<file path="src/rtl/vga_timing_gen.sv">
// vga_timing_gen: programmable VGA raster timing generator.
//
// Produces active-area coordinates, pixel-valid, polarity-adjusted sync
// outputs, line/frame start markers and a wrapping frame counter. Timing is
// reprogrammable through a one-deep valid/ready config slot; a pending config
// only becomes live on the frame-wrap cycle, so a frame is never split
// between two timing sets.
//
// Ports
//   clk, rst            clock; asynchronous active-low reset
//   cfg_{h,v}_{act,fp,sw,bp}, cfg_{hs,vs}_pol, cfg_valid   config offer
//   cfg_ready           config slot empty
//   cfg_err             one-cycle pulse: offered config rejected
//   pix_x, pix_y, pix_v active-area coordinate / valid
//   hs, vs              sync outputs, polarity applied
//   line_start, frame_start   one-cycle markers
//   frame_id            frame counter, wraps at FRAMES
module vga_timing_gen #(
   parameter int pA     = 10,
   parameter int fA     = 32,
   parameter int FRAMES = 275625,
   parameter int H_ACT  = 640,
   parameter int H_FP   = 16,
   parameter int H_SW   = 96,
   parameter int H_BP   = 48,
   parameter int V_ACT  = 480,
   parameter int V_FP   = 10,
   parameter int V_SW   = 2,
   parameter int V_BP   = 33,
   parameter bit HS_POL = 1'b0,
   parameter bit VS_POL = 1'b0
) (
   input  logic          clk,
   input  logic          rst,
   input  logic [pA-1:0] cfg_h_act,
   input  logic [pA-1:0] cfg_h_fp,
   input  logic [pA-1:0] cfg_h_sw,
   input  logic [pA-1:0] cfg_h_bp,
   input  logic [pA-1:0] cfg_v_act,
   input  logic [pA-1:0] cfg_v_fp,
   input  logic [pA-1:0] cfg_v_sw,
   input  logic [pA-1:0] cfg_v_bp,
   input  logic          cfg_hs_pol,
   input  logic          cfg_vs_pol,
   input  logic          cfg_valid,
   output logic          cfg_ready,
   output logic          cfg_err,
   output logic [pA-1:0] pix_x,
   output logic [pA-1:0] pix_y,
   output logic          pix_v,
   output logic          hs,
   output logic          vs,
   output logic          line_start,
   output logic          frame_start,
   output logic [fA-1:0] frame_id
);

   typedef struct packed {
      logic [pA-1:0] act;
      logic [pA-1:0] fp;
      logic [pA-1:0] sw;
      logic [pA-1:0] bp;
   } axis_t;

   typedef struct packed {
      axis_t h;
      axis_t v;
      logic  hs_pol;
      logic  vs_pol;
   } tset_t;

   localparam logic [pA+1:0] ONE     = (pA+2)'(1);
   localparam logic [pA+1:0] CNT_MAX = (pA+2)'((64'd1 << pA) - 64'd1);
   localparam logic [fA-1:0] FID_MAX = fA'(FRAMES - 1);
   localparam tset_t RST_SET = '{
      h: '{pA'(H_ACT), pA'(H_FP), pA'(H_SW), pA'(H_BP)},
      v: '{pA'(V_ACT), pA'(V_FP), pA'(V_SW), pA'(V_BP)},
      hs_pol: HS_POL, vs_pol: VS_POL};

   // Sums are widened by two bits so four pA-bit fields cannot overflow.
   function automatic logic [pA+1:0] ext(input logic [pA-1:0] a);
      return {2'b00, a};
   endfunction

   function automatic logic [pA+1:0] total(input axis_t a);
      return ext(a.act) + ext(a.fp) + ext(a.sw) + ext(a.bp);
   endfunction

   function automatic logic axis_ok(input axis_t a);
      return (a.act != '0) && (a.sw != '0) && (total(a) <= CNT_MAX);
   endfunction

   function automatic logic in_sync(input logic [pA-1:0] c, input axis_t a);
      return (ext(c) >= ext(a.act) + ext(a.fp)) &&
             (ext(c) <  ext(a.act) + ext(a.fp) + ext(a.sw));
   endfunction

   tset_t         live_q, pend_q, cfg_in;
   logic          pend_vld_q, run_q, err_q;
   logic [pA-1:0] h_cnt_q, h_cnt_d, v_cnt_q, v_cnt_d;
   logic [fA-1:0] fid_q, fid_d;
   logic          h_wrap, v_wrap, f_wrap, cfg_acc, cfg_ok;
   logic          pix_v_q, pix_v_d, hs_q, hs_d, vs_q, vs_d;
   logic          ls_q, ls_d, fs_q, fs_d;
   logic [pA-1:0] px_q, px_d, py_q, py_d;

   always_comb begin
      cfg_in  = '{h: '{cfg_h_act, cfg_h_fp, cfg_h_sw, cfg_h_bp},
                  v: '{cfg_v_act, cfg_v_fp, cfg_v_sw, cfg_v_bp},
                  hs_pol: cfg_hs_pol, vs_pol: cfg_vs_pol};
      cfg_acc = cfg_valid && !pend_vld_q;
      cfg_ok  = axis_ok(cfg_in.h) && axis_ok(cfg_in.v);

      h_wrap  = (ext(h_cnt_q) + ONE) == total(live_q.h);
      v_wrap  = (ext(v_cnt_q) + ONE) == total(live_q.v);
      f_wrap  = h_wrap && v_wrap;

      h_cnt_d = h_wrap ? '0 : h_cnt_q + 1'b1;
      v_cnt_d = v_cnt_q;
      if (h_wrap) v_cnt_d = v_wrap ? '0 : v_cnt_q + 1'b1;
      fid_d   = fid_q;
      if (f_wrap) fid_d = (fid_q == FID_MAX) ? '0 : fid_q + 1'b1;

      // Output stage decodes the current counter state; registered below.
      pix_v_d = (h_cnt_q < live_q.h.act) && (v_cnt_q < live_q.v.act);
      px_d    = pix_v_d ? h_cnt_q : '0;
      py_d    = pix_v_d ? v_cnt_q : '0;
      hs_d    = in_sync(h_cnt_q, live_q.h) ~^ live_q.hs_pol;
      vs_d    = in_sync(v_cnt_q, live_q.v) ~^ live_q.vs_pol;
      ls_d    = (h_cnt_q == '0);
      fs_d    = (h_cnt_q == '0) && (v_cnt_q == '0);
   end

   always_ff @(posedge clk or negedge rst) begin
      if (!rst) begin
         run_q      <= 1'b0;
         h_cnt_q    <= '0;
         v_cnt_q    <= '0;
         fid_q      <= '0;
         live_q     <= RST_SET;
         pend_q     <= RST_SET;
         pend_vld_q <= 1'b0;
         err_q      <= 1'b0;
         pix_v_q    <= 1'b0;
         px_q       <= '0;
         py_q       <= '0;
         hs_q       <= ~HS_POL;
         vs_q       <= ~VS_POL;
         ls_q       <= 1'b0;
         fs_q       <= 1'b0;
      end else begin
         // First edge after release only arms the counters, so the 0,0
         // pixel appears on the outputs after the second edge.
         run_q <= 1'b1;
         if (run_q) begin
            h_cnt_q <= h_cnt_d;
            v_cnt_q <= v_cnt_d;
            fid_q   <= fid_d;
            pix_v_q <= pix_v_d;
            px_q    <= px_d;
            py_q    <= py_d;
            hs_q    <= hs_d;
            vs_q    <= vs_d;
            ls_q    <= ls_d;
            fs_q    <= fs_d;
            if (f_wrap && pend_vld_q) begin
               live_q     <= pend_q;
               pend_vld_q <= 1'b0;
            end
         end
         // Acceptance needs an empty slot, so it never collides with apply.
         err_q <= cfg_acc && !cfg_ok;
         if (cfg_acc && cfg_ok) begin
            pend_q     <= cfg_in;
            pend_vld_q <= 1'b1;
         end
      end
   end

   assign cfg_ready   = !pend_vld_q;
   assign cfg_err     = err_q;
   assign pix_v       = pix_v_q;
   assign pix_x       = px_q;
   assign pix_y       = py_q;
   assign hs          = hs_q;
   assign vs          = vs_q;
   assign line_start  = ls_q;
   assign frame_start = fs_q;
   assign frame_id    = fid_q;

endmodule

</file>
<file path="config.mk">
export PLATFORM = asap7
export DESIGN_NAME = vga_timing_gen
export DESIGN_NICKNAME = d
export VERILOG_FILES = /design/src/rtl/vga_timing_gen.sv
export SDC_FILE = /design/constraint.sdc
export NUM_CORES = 1
export LEC_CHECK = 0
export ABC_AREA = 1
export BUFFER_PORTS_ARGS = -buffer_cell BUFx4_ASAP7_75t_R
export CORE_AREA = 1.5 1.5 29.5 29.7
export CORNER = TC
export CTS_CLUSTER_DIAMETER = 20
export DETAILED_ROUTE_END_ITERATION = 16
export DIE_AREA = 0 0 31 31.2
export PLACE_DENSITY = 0.59
export REMOVE_ABC_BUFFERS = 1
export SKIP_LAST_GASP = 1
export SLEW_MARGIN = 25
export SYNTH_ARGS = -nofsm -noshare
export SYNTH_HDL_FRONTEND = slang
export SYNTH_SLANG_ARGS = --single-unit
</file>
<file path="constraint.sdc">
# times in ps, capacitances in fF
create_clock -name clk -period 861 [get_ports clk]
set_input_delay 86.1 -clock clk [delete_from_list [all_inputs] [get_ports clk]]
set_output_delay 86.1 -clock clk [all_outputs]
set_load 3 [all_outputs]
</file>
==> results of run 1 <==
-- registers in the layout (all words and copies together), names as in the netlist --
register     count
live_q          82
pend_q          82
frame_id        32
h_cnt_q         10
pix_x           10
pix_y           10
v_cnt_q         10
cfg_err          1
frame_start      1
hs               1
line_start       1
pend_vld_q       1
pix_v            1
run_q            1
vs               1
-- timing repair --
| item | in CTS | in global routing |
|---|---|---|
| hold buffers | 0 | 1 |
| pin swaps | 1 | 25 |
| setup buffers | 1 | 18 |
| gates cloned | 0 | 6 |
| setup endpoints to repair | 92 | 98 |
| resized for setup | 5 | 51 |
| endpoints found under the hold margin | 0 | 9 |
-- cell usage after synthesis, types with 15 or more instances --
master / instances
AO21x1: 36
NAND2x1: 264
AND4x1: 15
OAI21x1: 282
XOR2x2: 104
AOI21x1: 84
AND2x2: 46
NAND3x1: 54
AND3x1: 21
MAJx2: 16
AO22x1: 17
INVx1: 334
BUFx2: 62
DFFASRHQNx1: 244
FAx1: 53
OA21x2: 102
NOR2x1: 149
XNOR2x2: 15
-- cells by family after synthesis --
group	share of synthesized area, %
buffers and inverters	7.85
adders and majority gates	4.77
and+or+nand+nor	21.9
AOI/OAI and AO/OA	24.3
DFF	34.1
xor gates and xnor gates	7.04
other	0.0161
-- placed cells by master, fill, tap and decap left out, drive strengths merged, types with 9 or more instances in the layout --
cell type	netlist	routed
INV	335	342
OAI21	282	282
NAND2	267	267
TIEHI	1	245
DFFASRHQN	244	244
BUF	81	243
NOR2	151	151
XOR2	104	104
OA21	102	102
AOI21	84	84
NAND3	55	55
FA	53	53
AND2	46	46
AO21	36	36
AND3	21	21
AO22	17	17
MAJ	16	16
XNOR2	15	15
AND4	15	15
NOR3	13	13
AND5	12	12
OAI22	10	10
OR3	10	10
OA211	9	9
-- power groups by stage --
stage	Combinational, mW	Sequential (mW)	Clock (mW)
4_1_cts	1.38	0.443	0.276
6_report	1.39	0.442	0.271
3_3_place_gp	1.36	0.449	0
2_1_floorplan	1.17	0.458	0
5_1_grt	1.46	0.448	0.286
3_5_place_dp	1.37	0.450	0
-- through the flow --
step / instance area, µm² / setup slack (ps) / cells / TNS [ps]
after floorplan: 275 / -298 / 2190 / -40374
final: 315 / 18.9 / 2703 / 0
after detailed placement: 302 / -21.5 / 2645 / -1101
after CTS: 309 / -2.68 / 2675 / -47.1
after global routing: 315 / -25.3 / 2703 / -1867
after global placement: 302 / -8.15 / 2645 / -239
-- layout make-up --
| cell class | count | area (µm²) |
|---|---|---|
| clock buffer | 20 | 5.34 |
| clock inverter | 9 | 1.37 |
| fill | 3913 | 470 |
| inverter | 335 | 14.7 |
| multi-input combinational | 1366 | 158 |
| sequential | 244 | 92.5 |
| tap | 261 | 7.61 |
| tie | 245 | 10.7 |
| timing repair buffer | 223 | 25.7 |
-- how the worst max path moves through the flow --
stage / from / end / slack, ps
2_1_floorplan: pend_vld_q$_DFFE_PN0P_ / pend_q[0]$_DFFE_PN0P_ / -298
3_3_place_gp: live_q[22]$_DFFE_PN0P_ / v_cnt_q[0]$_DFFE_PN0P_ / -8
3_5_place_dp: live_q[22]$_DFFE_PN0P_ / v_cnt_q[0]$_DFFE_PN0P_ / -21
4_1_cts: live_q[22]$_DFFE_PN0P_ / live_q[49]$_DFFE_PN0P_ / -3
5_1_grt: live_q[32]$_DFFE_PN0P_ / live_q[46]$_DFFE_PN1P_ / -25
6_report: live_q[32]$_DFFE_PN0P_ / live_q[46]$_DFFE_PN1P_ / 19
-- layer usage --
layer / global-route usage [%] / wire (µm) / vias to the layer above
M1: - / - / 6994
M4: 1.37 / 395 / 113
M5: 1.16 / 125 / 0
M7: 0 / 0 / -
M3: 15.6 / 3070 / 707
M6: 0 / 0 / 0
M2: 18.1 / 2510 / 10700
==> flow_metrics.tcl, run 1 <==
set metrics [dict create \
    critPathBufInv 8 \
    cts_tree "built" \
    drt-pass1-iter-count 4 \
    min_path_type "input port to asynchronous set/reset pin" \
    p_seq_share_pct 21.0 \
    worstPathArrival_ps 906 \
    path_max_fanout 13 \
    finish.utilization_pct 40.2 \
    synth_warnings 1 \
    yosysSeqAreaShare_pct 34.1 \
    maxCapViolCount 0 \
    hpwl_um 4850 \
    async_reset_ff_share_pct 100 \
    cp-start-kind "flop" \
    rows 104 \
    synth_area_leaders "DFFASRHQNx1 34%, OAI21x1 12%, NAND2x1 8.5%" \
    grt.overflow.total 0 \
    synth_area_per_cell_um2 0.134 \
    detail_route.vias_per_cell 6.85 \
    worst_pin_slew_ps 220 \
    finalWirelength_um 6100 \
    max_stage_delay_ps 63 \
    powerDensity_mw_per_mm2 6660 \
    p_sw_share_pct 47.9 \
    dieWidth_um 31 \
    hold_slack_ps 13.1 \
    final_nets 2570 \
    drive_gt1_share_pct 23.5 \
    p_comb_share_pct 66.1 \
    crit_path_frequent_cell "FAx1" \
    dieHeight_um 31.2 \
    timing.critical_path.max_delay_family "adder cells" \
    insertion_delay_ps 92 \
    yosysUniqueCellTypes 44 \
    slew_headroom_pct 31.1 \
    final_antenna_net_count 0 \
    status "finished, final reports clean" \
    yosysTopAreaCell "DFFASRHQNx1" \
    worst_setup_path_end_kind "flop" \
    final.min_clock_period_ps 842 \
    diodes 0 \
    peakVddDrop_mv 2.64 \
    worst-setup-path-type "flop to flop" \
    crit_slowest_cell "DFFASRHQNx1" \
    rsz0062_at_grt "yes" \
    p_clk_share_pct 12.9 \
    clk_pin_slew_ps 15 \
    synth_cells 2027 \
    io-pin-count 144 \
    start_util_pct 34.5 \
    gr-usage-all-layers_pct 7.47 \
    core_area_um2 785 \
    dieArea_um2 967 \
    reg2reg_to "live_q[46]$_DFFE_PN1P_" \
    io_buffers 143 \
    route.detailed.drc 0 \
    grt_max_degree 90 \
    internal_power_mw 1.09 \
    ys_ff_latch 244 \
    power.switching_mw 1.01 \
    grt_pass1_wl_um 9380 \
    leakage_nw 274 \
    synth_ff_type "DFFASRHQNx1" \
    fin_skew_ps 11.6 \
    finalHoldViolations 0 \
    syn-cell-area_um2 271 \
    path_depth 30 \
    vias 18500 \
    cts_made_buffers 17 \
    setup_viol 0 \
    grt_pass1_vias 17100 \
    rrSetupSlack_ps 19 \
    cts.htree.levels 1 \
    root_buffer "BUFx8" \
    total_power_mw 2.10 \
    drt_iter0_drc 308 \
    clock_sinks 244 \
    synth_top_area_share_pct 34.1 \
    gp_congestion 0.577 \
    wl_per_cell_um 2.26 \
    r2r-start "live_q[32]$_DFFE_PN0P_" \
    cp.required_ps 925 \
    slew_violations 0 \
    fmax_ghz 1.19 \
    cts_buffer_depth 3 \
    fin_crit_sh_pct 97.8 \
    areaGrowthSynthToFinish_pct 16.4 \
    ff2ff_path_depth 30 \
]
(Power assumes the default switching activity.)
==> run 2, diff against run 1 <==
- PLACE_DENSITY: 0.59 -> 0.57
- clock period: 861 -> 940 ps (I/O delays scaled with it)
==> run 2 against run 1 <==
Hold slack got worse by 1.5 ps. Largest cell class unchanged. Clock-buffer cell count rose by 2. Die area is the same. First-iteration DRC count grew 14%. Flip-flop and latch count did not move. Wire length grew 0.52%. Critical path type unchanged. Register-to-register slack gained 31 ps. Utilization decreased by 0.46 points. Sequential power is 8.4% lower.
==> flow_metrics.tcl, run 2 (same netlist as run 1, synthesis figures left out) <==
set metrics [dict create \
    status "finished, final reports clean" \
    grt_max_degree 97 \
    grt.overflow.total 0 \
    fin_skew_ps 10.4 \
    slew_headroom_pct 31.1 \
    dieWidth_um 31 \
    crit_path_frequent_cell "FAx1" \
    crit_slowest_cell "FAx1" \
    cp-start-kind "flop" \
    cts.htree.levels 1 \
    total_power_mw 1.90 \
    dieHeight_um 31.2 \
    insertion_delay_ps 92 \
    max_stage_delay_ps 84 \
    start_util_pct 34.5 \
    detail_route.vias_per_cell 6.91 \
    cts_made_buffers 17 \
    io-pin-count 144 \
    ff2ff_path_depth 29 \
    clock_sinks 244 \
    rrSetupSlack_ps 50 \
    holdBufCountCts 0 \
    grt_pass1_vias 17100 \
    setup_viol 0 \
    finalWirelength_um 6130 \
    cts_tree "built" \
    finalHoldViolations 0 \
    clk_pin_slew_ps 16 \
    io_buffers 143 \
    wl_per_cell_um 2.29 \
    gp_congestion 0.577 \
    layout_common_cells "333 x INVx1, 282 x OAI21x1, 264 x NAND2x1, 245 x TIEHIx1, 244 x DFFASRHQNx1" \
    worst-setup-path-type "flop to flop" \
    layout_commonest_cell "INVx1" \
    slew_violations 0 \
    drt-pass1-iter-count 4 \
    hpwl_um 4800 \
    path_max_fanout 20 \
    fin_crit_sh_pct 94.7 \
    final_antenna_net_count 0 \
    core_area_um2 785 \
    vias 18500 \
    drive_gt1_share_pct 22.5 \
    final_nets 2546 \
    min_path_type "input port to asynchronous set/reset pin" \
    grt_pass1_wl_um 9450 \
    cts_buffer_depth 3 \
    peakVddDrop_mv 2.20 \
    rsz0062_at_grt "no" \
    leakage_nw 264 \
    worst_pin_slew_ps 221 \
    final.min_clock_period_ps 890 \
    diodes 0 \
    worstPathArrival_ps 958 \
    gr-usage-all-layers_pct 7.54 \
    areaGrowthSynthToFinish_pct 15.0 \
    drt_iter0_drc 351 \
    fmax_ghz 1.12 \
    dieArea_um2 967 \
    hold_slack_ps 11.6 \
    route.detailed.drc 0 \
    maxCapViolCount 0 \
    powerDensity_mw_per_mm2 6110 \
    cp.required_ps 1009 \
    root_buffer "BUFx8" \
    rows 104 \
    worst_setup_path_end_kind "flop" \
]
## run 2: metrics by stage
step	worst slack (ps)	utilization (%)	cells	TNS, ps	cell area (µm²)
2_1_floorplan	-219	-	2190	-26266	275
3_3_place_gp	31.5	38.4	2628	0	301
3_5_place_dp	26.1	38.4	2628	0	301
4_1_cts	20.0	39.3	2658	0	308
5_1_grt	1.62	39.7	2680	0	312
6_report	50.1	39.7	2680	0	312
## run 2: worst paths after layout
kind,start,to
max,live_q[32]$_DFFE_PN0P_,live_q[5]$_DFFE_PN0P_
min,rst,frame_id[9]$_DFFE_PN0P_
max reg2reg,live_q[32]$_DFFE_PN0P_,live_q[5]$_DFFE_PN0P_
min reg2reg,pend_q[70]$_DFFE_PN0P_,live_q[70]$_DFFE_PN0P_
max in group asynchronous,rst,live_q[46]$_DFFE_PN1P_
min in group clk,cfg_v_bp[0],pend_q[2]$_DFFE_PN1P_
## run 2: power breakdown
| group | total [mW] | switching (mW) | leakage (nW) | internal [mW] |
|---|---|---|---|---|
| Combinational | 1.24 | 0.718 | 214 | 0.523 |
| Sequential | 0.405 | 0.0769 | 40.5 | 0.328 |
| Clock | 0.258 | 0.127 | 10.0 | 0.131 |
## run 2: critical path, delay by kind of cell, from the launching register on
| kind | cells | cell delay, ps |
|---|---|---|
| AND/OR/NAND/NOR | 8 | 146 |
| buffers and inverters | 8 | 169 |
| AO/OA/AOI/OAI | 5 | 110 |
| adder cells (fa/ha/maj) | 7 | 320 |
| flip-flops | 1 | 67 |
| XOR/XNOR | 1 | 44 |
## run 2: layout make-up
class                      count  area (µm²)
timing repair buffer         199        22.0
clock inverter                 8        1.41
multi-input combinational   1366         157
tie                          245        10.7
inverter                     335        14.7
sequential                   244        92.5
clock buffer                  22        5.61
fill                        3956         474
tap                          261        7.61
## run 2: layer usage
metal	wire, µm	vias to the layer above	track usage, %
M6	0	0	0
M3	3030	734	15.4
M2	2590	10700	18.7
M7	0	-	0
M1	-	6949	-
M4	381	105	1.44
M5	133	0	1.14
## run 2: timing repair
action,4_1_cts,5_1_grt
setup buffers,0,18
gates resized for setup,0,24
setup endpoints to repair,0,98
==> run 3, diff against run 2 <==
==> constraint.sdc (replaced) <==
# times in ps, capacitances in fF
create_clock -name clk -period 940 [get_ports clk]
set_input_delay 47 -clock clk [delete_from_list [all_inputs] [get_ports clk]]
set_output_delay 47 -clock clk [all_outputs]
set_load 3 [all_outputs]
==> run 3 against run 2 <==
Wire length is 0.83% higher. Final cell count is 3.6% higher. Hold slack worse by 5.3 ps. Clock-buffer cell count is 4 lower. Clock power is 3% lower. Largest power group unchanged. Non-clock buffer count is 97 higher. Highest routed layer unchanged.
==> flow_metrics.tcl, run 3 (same netlist as run 1, synthesis figures left out) <==
set metrics [dict create \
    worst_setup_path_end_kind "flop" \
    final.min_clock_period_ps 902 \
    powerDensity_mw_per_mm2 6010 \
    drt_iter0_drc 352 \
    cts.htree.levels 1 \
    hold_slack_ps 6.29 \
    grt_max_degree 88 \
    cts_made_buffers 17 \
    layout_common_cells "334 x INVx1, 282 x OAI21x1, 264 x NAND2x1, 245 x TIEHIx1, 244 x DFFASRHQNx1" \
    dieArea_um2 967 \
    cp-start-kind "flop" \
    vias 19000 \
    path_max_fanout 26 \
    clock_sinks 244 \
    crit_path_frequent_cell "FAx1" \
    peakVddDrop_mv 2.35 \
    placed_area_um2 301 \
    max_stage_delay_ps 67 \
    drt-pass1-iter-count 3 \
    diodes 0 \
    maxCapViolCount 0 \
    rsz0062_at_grt "yes" \
    gp_congestion 0.574 \
    finalHoldViolations 0 \
    io-pin-count 144 \
    root_buffer "BUFx8" \
    status "finished, final reports clean" \
    drive_gt1_share_pct 25.4 \
    areaGrowthSynthToFinish_pct 17.2 \
    cts_tree "built" \
    hpwl_um 4810 \
    detail_route.vias_per_cell 6.86 \
    worstPathArrival_ps 968 \
    gr-usage-all-layers_pct 7.67 \
    cp.required_ps 1006 \
    crit_slowest_cell "DFFASRHQNx1" \
    worst_pin_slew_ps 222 \
    dieWidth_um 31 \
    register_area_um2 92.5 \
    finalWirelength_um 6180 \
    worst-setup-path-type "flop to flop" \
    final_antenna_net_count 0 \
    final_nets 2643 \
    grt_pass1_wl_um 9650 \
    critPathBufInv 7 \
    grt_pass1_vias 17800 \
    multi_input_area_um2 157 \
    wl_per_cell_um 2.23 \
    cts_buffer_depth 3 \
    total_power_mw 1.91 \
    start_util_pct 34.5 \
    clk_pin_slew_ps 17 \
    fin_skew_ps 10.9 \
    fmax_ghz 1.11 \
    dp.cells 2631 \
    rows 104 \
    postLayoutCellArea_um2 318 \
    route.detailed.drc 0 \
    insertion_delay_ps 91 \
    fin_cells 2777 \
    setup_viol 0 \
    slew_violations 0 \
    min_path_type "input port to flop" \
    timing.critical_path.max_delay_family "adder cells" \
    fin_crit_sh_pct 95.9 \
    grt.overflow.total 0 \
    dieHeight_um 31.2 \
    n_fill_cell 3925 \
    io_buffers 143 \
    leakage_nw 266 \
    layout_commonest_cell "INVx1" \
    slew_headroom_pct 30.7 \
    setup_tns_ps 0 \
    core_area_um2 785 \
]
-- run 3: changes by cell type in the layout (fill, tap and decap cells not counted), moves of 2 or more --
| cell | before | now |
|---|---|---|
| BUFx4f | 5 | 0 |
| BUFx10 | 5 | 1 |
| BUFx12f | 3 | 1 |
| BUFx6f | 7 | 10 |
| BUFx2 | 3 | 111 |
| BUFx3 | 34 | 29 |
| INVx6 | 0 | 3 |
-- run 3: metrics by stage --
stage               setup slack (ps)  util, %
floorplan                       -219        -
global placement                32.2     38.4
detailed placement              18.1     38.4
CTS                             15.9     40.3
global route                   -6.24     40.4
finish                          38.1     40.4
-- run 3: repair_timing --
action / 4_1_cts / 5_1_grt
hold buffers: 110 / 0
setup endpoints to repair: 0 / 97
setup buffers: 0 / 4
hold endpoints to repair: 155 / 0
resized for setup: 0 / 3
-- run 3: worst paths after layout --
path	end	start	depth (start not counted)	slack, ps
min in group asynchronous	hs$_DFFE_PN1P_	rst	4	21
worst min register to register	live_q[11]$_DFFE_PN0P_	pend_q[11]$_DFFE_PN0P_	1	50
max in group asynchronous	live_q[46]$_DFFE_PN1P_	rst	5	712
worst min-delay path	pend_q[12]$_DFFE_PN0P_	cfg_v_sw[0]	3	6
worst max register to register	live_q[5]$_DFFE_PN0P_	live_q[22]$_DFFE_PN0P_	30	38
worst max-delay path	live_q[5]$_DFFE_PN0P_	live_q[22]$_DFFE_PN0P_	30	38
-- run 3: where the power goes --
part	internal, mW	total, mW	switching [mW]
sequential	0.328	0.405	0.0765
clock	0.123	0.251	0.128
combinational	0.533	1.25	0.720
-- run 3: worst min-delay path: stages --
cell	delay [ps]
BUFx2	15
BUFx4	25
OA21x2	23
-- run 3: metal layers --
metal	routed length (µm)	track usage [%]
M7	0	0
M6	0	0
M4	368	1.14
M3	3090	16.0
M5	146	1.25
M2	2580	18.8
-- run 3: cell type report --
class | instances | share of cell area (%)
multi-input combinational | 1366 | 49.5
sequential | 244 | 29.1
timing repair buffer | 296 | 8.82
inverter | 335 | 4.62
tie | 245 | 3.37
tap | 261 | 2.40
clock buffer | 18 | 1.60
clock inverter | 12 | 0.542
